==> src/rtl/pipe_pkg.sv <==
// Shared pipeline definitions: reset vector, NOP encoding and the
// stage-register entry used by IF/ID and ID/EX.
package pipe_pkg;

  localparam int          XLEN      = 32;
  localparam logic [31:0] NOP_INSTR = 32'h0000_0000;
  localparam logic [31:0] RESET_PC  = 32'h0001_0000;
  localparam logic [31:0] RESET_PC4 = RESET_PC + 32'd4;

  typedef struct packed {
    logic            valid;
    logic [XLEN-1:0] pc4;
    logic [XLEN-1:0] instr;
  } ifid_entry_t;

endpackage

==> src/rtl/sat_counter.sv <==
// Saturating up-counter for pipeline performance statistics; sticks at
// all-ones instead of wrapping.
module sat_counter #(
  parameter int CNT_W = 16
) (
  input  logic             clock,
  input  logic             reset,
  input  logic             inc,
  output logic [CNT_W-1:0] count
);

  localparam logic [CNT_W-1:0] CNT_MAX = '1;
  localparam logic [CNT_W-1:0] CNT_ONE = {{(CNT_W-1){1'b0}}, 1'b1};

  logic [CNT_W-1:0] count_r;

  // count register, frozen once it reaches the maximum
  always_ff @(posedge clock or negedge reset) begin
    if (!reset) begin
      count_r <= '0;
    end else if (inc && (count_r != CNT_MAX)) begin
      count_r <= count_r + CNT_ONE;
    end else begin
      count_r <= count_r;
    end
  end

  assign count = count_r;

endmodule

==> src/rtl/ifid_skid_reg.sv <==
// IF/ID stage register with a one-entry skid buffer so a fetch already in
// flight is not lost while ID is held; flush kills both entries.
module ifid_skid_reg #(
  parameter int               WIDTH     = 32,
  parameter int               CNT_W     = 16,
  parameter logic [WIDTH-1:0] NOP_INSTR = pipe_pkg::NOP_INSTR,
  parameter logic [WIDTH-1:0] RESET_PC4 = pipe_pkg::RESET_PC4
) (
  input  logic             clock,
  input  logic             reset,
  input  logic             in_valid,
  input  logic [WIDTH-1:0] in_pc4,
  input  logic [WIDTH-1:0] in_instr,
  output logic             in_ready,
  input  logic             flush,
  input  logic             hold,
  output logic             id_valid,
  output logic [WIDTH-1:0] id_pc4,
  output logic [WIDTH-1:0] id_instr,
  output logic [CNT_W-1:0] stall_cnt,
  output logic [CNT_W-1:0] flush_cnt
);

  import pipe_pkg::*;

  ifid_entry_t out_r;
  ifid_entry_t sk_r;
  ifid_entry_t out_n_s;
  ifid_entry_t sk_n_s;
  ifid_entry_t in_entry_s;
  logic        accept_s;
  logic        advance_s;
  logic        stall_inc_s;

  // ready depends only on the skid flop so IF never sees a comb path from hold
  assign in_ready   = !sk_r.valid;
  assign accept_s   = in_valid & !sk_r.valid;
  assign advance_s  = !hold | !out_r.valid;
  assign in_entry_s = '{valid: 1'b1, pc4: in_pc4, instr: in_instr};

  // next-state for output slot and skid slot: flush > advance > hold
  always_comb begin
    out_n_s = out_r;
    sk_n_s  = sk_r;
    if (flush) begin
      out_n_s.valid = 1'b0;
      out_n_s.instr = NOP_INSTR;
      sk_n_s.valid  = 1'b0;
    end else if (advance_s) begin
      if (sk_r.valid) begin
        out_n_s = sk_r;
        if (accept_s) begin
          sk_n_s = in_entry_s;
        end else begin
          sk_n_s.valid = 1'b0;
        end
      end else if (accept_s) begin
        out_n_s = in_entry_s;
      end else begin
        out_n_s.valid = 1'b0;
        out_n_s.instr = NOP_INSTR;
      end
    end else begin
      if (accept_s) begin
        sk_n_s = in_entry_s;
      end else begin
        sk_n_s = sk_r;
      end
    end
  end

  // slot registers; reset empties both and restores the reset PC+4
  always_ff @(posedge clock or negedge reset) begin
    if (!reset) begin
      out_r <= '{valid: 1'b0, pc4: RESET_PC4, instr: NOP_INSTR};
      sk_r  <= '{valid: 1'b0, pc4: {WIDTH{1'b0}}, instr: NOP_INSTR};
    end else begin
      out_r <= out_n_s;
      sk_r  <= sk_n_s;
    end
  end

  assign id_valid = out_r.valid;
  assign id_pc4   = out_r.pc4;
  assign id_instr = out_r.instr;

  assign stall_inc_s = hold & out_r.valid & !flush;

  sat_counter #(.CNT_W(CNT_W)) u_stall_cnt (
    .clock (clock),
    .reset (reset),
    .inc   (stall_inc_s),
    .count (stall_cnt)
  );

  sat_counter #(.CNT_W(CNT_W)) u_flush_cnt (
    .clock (clock),
    .reset (reset),
    .inc   (flush),
    .count (flush_cnt)
  );

endmodule
==> config.mk <==
export PLATFORM = ihp-sg13g2
export DESIGN_NAME = ifid_skid_reg
export DESIGN_NICKNAME = d
export VERILOG_FILES = /design/src/rtl/pipe_pkg.sv /design/src/rtl/sat_counter.sv /design/src/rtl/ifid_skid_reg.sv
export SDC_FILE = /design/constraint.sdc
export NUM_CORES = 1
export LEC_CHECK = 0
export BUFFER_PORTS_ARGS = -buffer_cell sg13g2_buf_2
export CAP_MARGIN = 0
export CELL_PAD_IN_SITES_DETAIL_PLACEMENT = 1
export CELL_PAD_IN_SITES_GLOBAL_PLACEMENT = 2
export CORE_MARGIN = 20
export CORE_UTILIZATION = 40
export DETAILED_ROUTE_END_ITERATION = 8
export HOLD_SLACK_MARGIN = 0.12
export PLACE_DENSITY = 0.94
export SYNTH_ARGS = -nofsm -noshare
export SYNTH_HDL_FRONTEND = slang
export SYNTH_SLANG_ARGS = --single-unit
==> constraint.sdc <==
create_clock -name clock -period 3.5 [get_ports clock]
set_clock_uncertainty 0.1 [all_clocks]
set_input_delay 0.175 -clock clock [delete_from_list [all_inputs] [get_ports clock]]
set_output_delay 0.175 -clock clock [all_outputs]
set_load 0.01 [all_outputs]
==> flow_metrics.py, run 1 <==
metrics = {
    "status": {
        "status": "finished, violations left",
        "violations": "fanout limit",
    },
    "power_and_ir_drop": {
        "p_sw_share_pct": 18.3,
        "ir_worst_vdd_uv": 3410,
        "pwr-share-comb_pct": 10.0,
        "p_sw_uw": 1030,
        "leakagePower_uw": 0.965,
        "power.internal_uw": 4570,
        "power_frac_clock_pct": 35.3,
        "p_total_uw": 5600,
        "powerDensity_mw_per_mm2": 320,
        "seq_power_share_pct": 54.7,
    },
    "clocking": {
        "clockBufferDepth": 3,
        "cts-buffers-inserted": 49,
        "cts_hold_buf": 68,
        "cts_tree": "done",
        "cts_root_buf": "buf_8",
        "h-tree-depth": 5,
        "cts_num_sinks": 162,
        "clk_pin_slew_ps": 30,
        "cts-resized-gates": 0,
        "insertion_delay_ps": 370,
        "cts_setup_buffers": 0,
    },
    "sta": {
        "clock.fmax_mhz": 494,
        "rsz0062_at_grt": "no",
        "hold_viol_final": 0,
        "setup_violations": 0,
        "finalSetupTns_ps": 0,
        "slew_headroom_pct": 77.8,
        "tightest_slew_ps": 557,
        "holdWs_ps": 181,
        "fin_crit_ps": 2020,
        "drv_fanout": 1,
        "fin_crit_sh_pct": 57.8,
        "finalMaxSlewViolations": 0,
    },
    "drt": {
        "drt-pass1-iter-count": 4,
        "vias": 6053,
        "postRouteAntennaNets": 0,
        "post_drt_via_cell_ratio": 5.80,
        "drt_iter0_drc": 265,
        "drc_errors": 0,
        "drt-total-wl_um": 30400,
        "wl_per_cell_um": 29.1,
    },
    "hold_path": {
        "min_path_type": "flip-flop to flip-flop",
    },
    "critical_path": {
        "path_delay_family": "buffers and inverters",
        "critPathLaunchType": "input pin",
        "crit_type": "input pin to flip-flop",
        "cpMostUsedCell": "buf_1",
        "critical_path_peak_fanout": 8,
        "arrival_ps": 2170,
        "required_ps": 3650,
        "worst_path_max_delay_cell": "dlygate4sd3_1",
        "path_buf_inv": 5,
        "slowest_delay_ps": 380,
        "cp-end-kind": "flip-flop",
        "crit_chain": "dlygate4sd3_1, buf_2, nand3b_1, nor3_2, buf_1, buf_1, buf_1, mux2_1",
    },
    "grt": {
        "grt_pass1_wl_um": 46300,
        "grt_pass1_vias": 6591,
        "grt_max_degree": 17,
        "grt_antenna_before_repair": 0,
        "gr-total-overflow": 0,
        "grtUsageTotal_pct": 8.20,
    },
    "floorplanning": {
        "die_w_um": 222,
        "core_area_sq_mm": 0.0323,
        "io_pins": 167,
        "dieArea_sq_mm": 0.0493,
        "n_tap_cell": 0,
        "initial_utilization_pct": 41.1,
        "die_h_um": 222,
        "row_count": 47,
    },
    "place": {
        "dp_cells": 925,
        "portBuffers": 166,
        "dpl.hpwl_um": 22100,
        "gp_routability_congestion": 0.530,
    },
    "synth": {
        "yosysTopAreaCell": "dfrbpq_1",
        "synthTopCellsByArea": "dfrbpq_1, o21ai_1, mux2_1, nand2_1, a21oi_1",
        "synth_top_flop_cell": "dfrbpq_1",
        "syn-mean-instance-area_sq_um": 18.3,
        "ys_warn_count": 1,
        "ys_types": 30,
        "synth_nets": 795,
        "syn_inst": 726,
        "synth_commonest_cells": "dfrbpq_1, o21ai_1, nand2_1",
        "netlist.area_leader.share_pct": 59.8,
        "yosysSeqAreaShare_pct": 59.8,
        "yosysMostFrequentCell": "dfrbpq_1",
        "ys_seq_elements": 162,
        "syn_area_sq_mm": 0.0133,
    },
    "cells_and_area": {
        "fillers": 2040,
        "area_growth_pct": 31.9,
        "drive_above_1_share_pct": 21.0,
        "n_antenna_cell": 0,
        "final_nets": 1113,
        "final_cells": 1044,
    },
    "flow_run": {
        "max_cap_violations": 0,
    },
}
## stage by stage
stage / utilization [%] / worst slack [ps] / cell area [sq um]
after global routing: 54.1 / 1260 / 17500
after detailed placement: 46.0 / 1450 / 14900
after global placement: 46.0 / 1560 / 14900
final: 54.1 / 1480 / 17500
after CTS: 54.1 / 1430 / 17500
after floorplan: - / 2310 / 13300
## worst reg2reg max path, stage by stage (launching register included)
cell,delay (ps)
dfrbpq_1,200
nand3b_1,290
nor3_2,250
buf_1,230
buf_1,230
buf_1,260
mux2_1,230
## registers in the layout (all words and copies together), names as in the netlist
signal	cells
id_instr	32
id_pc4	32
id_valid	1
sk_r	65
u_flush_cnt.count	16
u_stall_cnt.count	16
## power groups by stage
stage          combinational [uW]  clock [uW]  sequential [uW]
6_report                      561        1980             3060
4_1_cts                       568        2000             3060
2_1_floorplan                 248           0             3070
3_3_place_gp                  496           0             3070
3_5_place_dp                  514           0             3080
5_1_grt                       629        2100             3090
## layout by cell type (no fill, tap or decap), types with 40 or more instances in the layout
cell / instances
a21oi_1: 48
buf_1: 89
buf_2: 167
dfrbpq_1: 162
dlygate4sd3_1: 68
inv_1: 42
nand2_1: 76
nand3_1: 40
nor2_1: 47
o21ai_1: 98
## layout make-up
class                           instances  area, sq um  share of cell area, %
Clock buffer                           49         1500                   8.60
Clock inverter                          2         10.9                 0.0622
Inverter                               40          218                   1.24
Multi-Input combinational cell        467         4560                   26.1
Sequential cell                       162         7940                   45.3
Timing Repair Buffer                  324         3270                   18.7
## cell families after synthesis
family	Yosys count	share of synthesized area [%]
muxes	36	4.92
xor gates and xnor gates	11	1.20
AOI/OAI and AO/OA	183	13.1
DFF	162	59.8
and+or+nand+nor	237	15.2
buffers and inverters	97	5.83
## metal layers
metal,GRT usage [%],routed length [um],vias up
Metal1,-,-,3249
Metal2,20.9,16800,2739
Metal4,0.126,384,0
Metal3,12.7,13200,65
Metal5,0,0,-
## path summary, 6_finish.rpt
check                                  startpoint                                 to  slack, ps  depth (start not counted)
setup / recovery                            flush               sk_r[10]$_DFFE_PN0P_       1480                          8
hold / removal             id_pc4[12]$_DFFE_PN0P_             id_pc4[12]$_DFFE_PN0P_        180                          2
setup reg to reg             id_valid$_DFFE_PN0P_               sk_r[10]$_DFFE_PN0P_       1590                          6
hold reg to reg            id_pc4[12]$_DFFE_PN0P_             id_pc4[12]$_DFFE_PN0P_        180                          2
max in group asynchronous                   reset              id_pc4[0]$_DFFE_PN0P_       1960                          6
min in group asynchronous                   reset  u_flush_cnt.count[15]$_DFFE_PN0P_        310                          2
Power figures use the tool's default switching activity.
==> run 2, diff against run 1 <==
--- a/config.mk
+++ b/config.mk
@@ -10,10 +10,10 @@
 export CELL_PAD_IN_SITES_DETAIL_PLACEMENT = 1
 export CELL_PAD_IN_SITES_GLOBAL_PLACEMENT = 2
 export CORE_MARGIN = 20
-export CORE_UTILIZATION = 40
+export CORE_UTILIZATION = 37
 export DETAILED_ROUTE_END_ITERATION = 8
 export HOLD_SLACK_MARGIN = 0.12
-export PLACE_DENSITY = 0.94
+export PLACE_DENSITY = 0.88
 export SYNTH_ARGS = -nofsm -noshare
 export SYNTH_HDL_FRONTEND = slang
 export SYNTH_SLANG_ARGS = --single-unit
==> constraint.sdc (replaced) <==
create_clock -name clock -period 1.9 [get_ports clock]
set_clock_uncertainty 0.1 [all_clocks]
set_input_delay 0.095 -clock clock [delete_from_list [all_inputs] [get_ports clock]]
set_output_delay 0.095 -clock clock [all_outputs]
set_load 0.01 [all_outputs]
==> flow_metrics.py, run 2 (synthesized netlist as in run 1, its figures left out) <==
metrics = {
    "cells_and_area": {
        "regMostFlops": "sk_r",
        "fillers": 2246,
        "n_antenna_cell": 0,
        "drive_above_1_share_pct": 21.5,
        "final_cell_mix": "buf_2, dfrbpq_1, o21ai_1",
        "final_util_pct": 50.4,
        "largest_reg_flops": 65,
        "final_common_cell": "buf_2",
        "area_growth_pct": 33.0,
        "multi_input_area_sq_mm": 0.00456,
        "regArea_sq_mm": 0.00794,
        "final_cells": 1060,
        "final_nets": 1129,
    },
    "floorplanning": {
        "core_area_sq_mm": 0.0350,
        "die_w_um": 229,
        "n_tap_cell": 0,
        "io_pins": 167,
        "die_h_um": 229,
        "row_count": 49,
        "dieArea_sq_mm": 0.0526,
        "initial_utilization_pct": 37.9,
    },
    "sta": {
        "setup_violations": 0,
        "holdWs_ps": 175,
        "fin_crit_sh_pct": 77.6,
        "finalMaxSlewViolations": 0,
        "drv_fanout": 1,
        "hold_viol_final": 0,
        "rsz0062_at_grt": "no",
        "slew_headroom_pct": 85.3,
        "fin_crit_ps": 1480,
        "tightest_slew_ps": 368,
        "finalSetupTns_ps": 0,
        "clock.fmax_mhz": 678,
    },
    "critical_path": {
        "arrival_ps": 1620,
        "crit_type": "input pin to flip-flop",
        "required_ps": 2040,
        "cp-end-kind": "flip-flop",
        "critPathLaunchType": "input pin",
        "critical_path_peak_fanout": 8,
        "cpMostUsedCell": "buf_1",
        "slowest_delay_ps": 360,
        "worst_path_max_delay_cell": "dlygate4sd3_1",
        "crit_chain": "dlygate4sd3_1, buf_2, nand3b_1, buf_1, nor3_2, buf_1, buf_1, buf_1, o21ai_1",
    },
    "clocking": {
        "cts_root_buf": "buf_8",
        "h-tree-depth": 5,
        "insertion_delay_ps": 370,
        "cts-resized-gates": 0,
        "cts-buffers-inserted": 49,
        "clockBufferDepth": 3,
        "cts_num_sinks": 162,
        "cts_tree": "done",
        "clk_pin_slew_ps": 30,
    },
    "place": {
        "gp_routability_congestion": 0.528,
        "portBuffers": 166,
        "dpl.hpwl_um": 23100,
        "dp_cells": 940,
    },
    "drt": {
        "postRouteAntennaNets": 0,
        "drt_iter0_drc": 190,
        "post_drt_via_cell_ratio": 5.83,
        "wl_metal4_um": 468,
        "wl_per_cell_um": 29.1,
        "drt-total-wl_um": 30800,
        "vias": 6180,
        "dr_wl_metal3_um": 13600,
        "drt-pass1-iter-count": 4,
        "drc_errors": 0,
        "metal2_length_um": 16800,
    },
    "grt": {
        "grt_pass1_wl_um": 47000,
        "grt_antenna_before_repair": 0,
        "grt_max_degree": 17,
        "grtUsageTotal_pct": 7.73,
        "grt_pass1_vias": 6766,
        "gr-total-overflow": 0,
    },
    "power_and_ir_drop": {
        "powerDensity_mw_per_mm2": 584,
        "leakagePower_uw": 1.13,
        "ir_worst_vdd_uv": 8460,
    },
    "status": {
        "violations": "fanout limit",
        "status": "finished, violations left",
    },
    "hold_path": {
        "min_path_type": "input pin to flip-flop",
    },
    "flow_run": {
        "max_cap_violations": 0,
    },
}
[run 2: final timing paths]
| kind | to | cells after the start | start | slack, ps |
|---|---|---|---|---|
| setup / recovery | sk_r[58]$_DFFE_PN0P_ | 9 | flush | 420 |
| hold / removal | sk_r[32]$_DFFE_PN0P_ | 4 | in_pc4[0] | 170 |
| setup reg to reg | u_flush_cnt.count[10]$_DFFE_PN0P_ | 4 | u_flush_cnt.count[2]$_DFFE_PN0P_ | 440 |
| hold reg to reg | id_pc4[30]$_DFFE_PN0P_ | 2 | id_pc4[30]$_DFFE_PN0P_ | 170 |
| max in group asynchronous | id_pc4[14]$_DFFE_PN0P_ | 5 | reset | 770 |
| min in group asynchronous | sk_r[45]$_DFFE_PN0P_ | 2 | reset | 270 |
[run 2: cell type report]
type,count,share of cell area (%)
Sequential cell,162,45.0
Clock buffer,49,8.53
Multi-Input combinational cell,467,25.8
Inverter,40,1.23
Timing Repair Buffer,340,19.3
Clock inverter,2,0.0617
[run 2: repair_timing]
action                                 CTS  global route
setup buffers                            0             0
hold buffers                            69             0
setup endpoints to repair                0             0
endpoints found under the hold margin  164             0
[run 2: stage by stage]
| step | cell area (sq um) | setup WS (ps) | power, uW |
|---|---|---|---|
| 2_1_floorplan | 13300 | 745 | 6120 |
| 3_3_place_gp | 15000 | 476 | 6600 |
| 3_5_place_dp | 15000 | 386 | 6650 |
| 4_1_cts | 17600 | 374 | 10400 |
| 5_1_grt | 17600 | 243 | 10700 |
| 6_report | 17600 | 425 | 10300 |
[run 2: per-layer routing]
layer	up-vias	track usage, %	part of all wire [%]
Metal1	3298	-	-
Metal3	61	12.3	44
Metal4	0	0.210	1.5
Metal5	-	0	0
Metal2	2821	19.2	54
[run 2: power by group]
part	internal [uW]	switching [uW]
clock network	2500	1110
registers	5420	221
logic	523	532
[run 2: critical path, delay by kind of cell]
kind	cells	cell delay, ps
buffers and inverters	6	1100
and+or+nand+nor	2	330
AOI/OAI and AO/OA	1	70
==> run 3, diff against run 2 <==
--- a/config.mk
+++ b/config.mk
@@ -10,10 +10,10 @@
 export CELL_PAD_IN_SITES_DETAIL_PLACEMENT = 1
 export CELL_PAD_IN_SITES_GLOBAL_PLACEMENT = 2
 export CORE_MARGIN = 20
-export CORE_UTILIZATION = 37
+export CORE_UTILIZATION = 33
 export DETAILED_ROUTE_END_ITERATION = 8
 export HOLD_SLACK_MARGIN = 0.12
-export PLACE_DENSITY = 0.88
+export PLACE_DENSITY = 0.83
 export SYNTH_ARGS = -nofsm -noshare
 export SYNTH_HDL_FRONTEND = slang
 export SYNTH_SLANG_ARGS = --single-unit
==> constraint.sdc (replaced) <==
create_clock -name clock -period 1.3 [get_ports clock]
set_clock_uncertainty 0.1 [all_clocks]
set_input_delay 0.065 -clock clock [delete_from_list [all_inputs] [get_ports clock]]
set_output_delay 0.065 -clock clock [all_outputs]
set_load 0.01 [all_outputs]
==> flow_metrics.py, run 3 (synthesized netlist as in run 1, its figures left out) <==
metrics = {
    "status": {
        "status": "finished, violations left",
        "violations": "fanout limit",
    },
    "place": {
        "dp_cells": 973,
        "portBuffers": 166,
        "gp_routability_congestion": 0.525,
        "pre_cts_slack_ps": -3.22,
        "dpl.hpwl_um": 23800,
    },
    "grt": {
        "grt_pass1_wl_um": 49100,
        "grt_antenna_before_repair": 0,
        "grt_max_degree": 17,
        "gr-total-overflow": 0,
        "grt_pass1_vias": 7046,
        "grtUsageTotal_pct": 7.22,
    },
    "critical_path": {
        "reg2reg_slack_ps": 50,
        "worst_path_max_delay_cell": "dfrbpq_1",
        "path_buf_inv": 2,
        "r2r_cells": 6,
        "slowest_delay_ps": 220,
        "rr_endpoint": "u_stall_cnt.count[8]$_DFFE_PN0P_",
        "cp-end-kind": "flip-flop",
        "cpMostUsedCell": "nand3_1",
        "crit_type": "flip-flop to flip-flop",
        "critPathLaunchType": "flip-flop",
        "crit_chain": "nand3_1, nor4_2, buf_8, buf_1, nand3_1, xnor2_1",
        "required_ps": 1450,
        "rr_startpoint": "u_stall_cnt.count[3]$_DFFE_PN0P_",
        "critical_path_peak_fanout": 8,
        "path_delay_family": "simple AND/OR/NAND/NOR gates",
        "arrival_ps": 1400,
    },
    "sta": {
        "fin_crit_sh_pct": 96.2,
        "drv_fanout": 1,
        "setup_slack_ps": 49.3,
        "holdWs_ps": 148,
        "hold_viol_final": 0,
        "fin_crit_ps": 1250,
        "clock.fmax_mhz": 800,
        "tightest_slew_ps": 310,
        "slew_headroom_pct": 87.6,
        "rsz0062_at_grt": "yes",
        "finalMaxSlewViolations": 0,
        "finalSetupTns_ps": 0,
        "setup_violations": 0,
    },
    "cells_and_area": {
        "drive_above_1_share_pct": 25.1,
        "final_common_cell": "buf_2",
        "area_growth_pct": 38.6,
        "fillers": 2588,
        "final_cell_mix": "buf_2, dfrbpq_1, o21ai_1",
        "regMostFlops": "sk_r",
        "n_antenna_cell": 0,
        "final_nets": 1169,
        "final_util_pct": 46.7,
        "largest_reg_flops": 65,
        "final_cells": 1100,
    },
    "power_and_ir_drop": {
        "leakagePower_uw": 1.36,
        "ir_worst_vdd_uv": 19400,
        "powerDensity_mw_per_mm2": 826,
        "p_sw_share_pct": 18.4,
        "p_sw_uw": 2790,
        "pwr-share-comb_pct": 10.9,
        "power_frac_clock_pct": 35.1,
        "power.internal_uw": 12400,
        "seq_power_share_pct": 54.0,
    },
    "floorplanning": {
        "initial_utilization_pct": 33.7,
        "core_area_sq_mm": 0.0393,
        "n_tap_cell": 0,
        "die_h_um": 241,
        "row_count": 52,
        "die_w_um": 241,
        "io_pins": 167,
        "dieArea_sq_mm": 0.0578,
    },
    "hold_path": {
        "hold_start": "in_pc4[29]",
        "min_path_cells": 4,
        "min_path_type": "input pin to flip-flop",
        "holdPathEnd": "sk_r[61]$_DFFE_PN0P_",
    },
    "drt": {
        "drc_errors": 0,
        "post_drt_via_cell_ratio": 5.71,
        "vias": 6286,
        "metal2_length_um": 17600,
        "wl_per_cell_um": 28.7,
        "wl_metal4_um": 283,
        "postRouteAntennaNets": 0,
        "drt-pass1-iter-count": 5,
        "dr_wl_metal3_um": 13600,
        "drt-total-wl_um": 31500,
        "drt_iter0_drc": 197,
    },
    "clocking": {
        "clockBufferDepth": 3,
        "cts_root_buf": "buf_8",
        "cts-buffers-inserted": 49,
        "h-tree-depth": 5,
        "cts_num_sinks": 162,
        "clk_pin_slew_ps": 30,
        "cts_tree": "done",
        "insertion_delay_ps": 370,
    },
    "flow_run": {
        "max_cap_violations": 0,
    },
}
## run 3: cell count changes in the layout (fill, tap and decap cells not counted), moves of 3 or more
cell | before | now
nor4_1 | 4 | 1
buf_2 | 176 | 189
buf_8 | 33 | 49
buf_4 | 0 | 9
nor4_2 | 1 | 4
## run 3: final cells by class
type / instances / area [sq um] / share of cell area [%]
Clock buffer: 49 / 1500 / 8.18
Clock inverter: 2 / 10.9 / 0.0592
Inverter: 40 / 220 / 1.19
Multi-Input combinational cell: 467 / 4600 / 25.0
Sequential cell: 162 / 7940 / 43.2
Timing Repair Buffer: 380 / 4120 / 22.4
## run 3: metal layers
metal,share of wire [%],track usage [%]
Metal2,56,18.3
Metal3,43,11.2
Metal4,0.90,0.0903
Metal5,0,0
## run 3: how the worst max path moves through the flow
stage	depth (start not counted)	endpoint	start	slack [ps]
floorplan	6	u_stall_cnt.count[9]$_DFFE_PN0P_	id_valid$_DFFE_PN0P_	140
global placement	6	sk_r[51]$_DFFE_PN0P_	sk_r[64]$_DFFE_PN0P_	70
detailed placement	8	sk_r[32]$_DFFE_PN0P_	id_valid$_DFFE_PN0P_	-3
CTS	8	sk_r[45]$_DFFE_PN0P_	id_valid$_DFFE_PN0P_	6
global route	8	sk_r[44]$_DFFE_PN0P_	id_valid$_DFFE_PN0P_	-30
finish	6	u_stall_cnt.count[8]$_DFFE_PN0P_	u_stall_cnt.count[3]$_DFFE_PN0P_	50
## run 3: power groups by stage
stage / sequential, uW / clock [uW] / combinational (uW)
floorplan: 8280 / 0 / 668
global placement: 8230 / 0 / 1500
detailed placement: 8260 / 0 / 1540
CTS: 8210 / 5410 / 1690
global route: 8280 / 5630 / 1870
finish: 8210 / 5330 / 1660
## run 3: through the flow
step | area (sq um) | power [uW]
after global placement | 15600 | 9730
after CTS | 18200 | 15300
final | 18400 | 15200
after detailed placement | 15600 | 9810
after floorplan | 13300 | 8940
after global routing | 18400 | 15800
## run 3: worst register-to-register path, stage by stage (launching register included)
cell and delay (ps):
dfrbpq_1 220, nand3_1 170, nor4_2 190, buf_8 130, buf_1 90, nand3_1 120, xnor2_1 120
## run 3: what timing repair did
action / CTS / global route
resized for setup: 2 / 23
pin swaps: 1 / 8
endpoints found under the setup margin: 2 / 64
hold buffers: 68 / 0
endpoints found under the hold margin: 171 / 0
setup buffers: 0 / 8
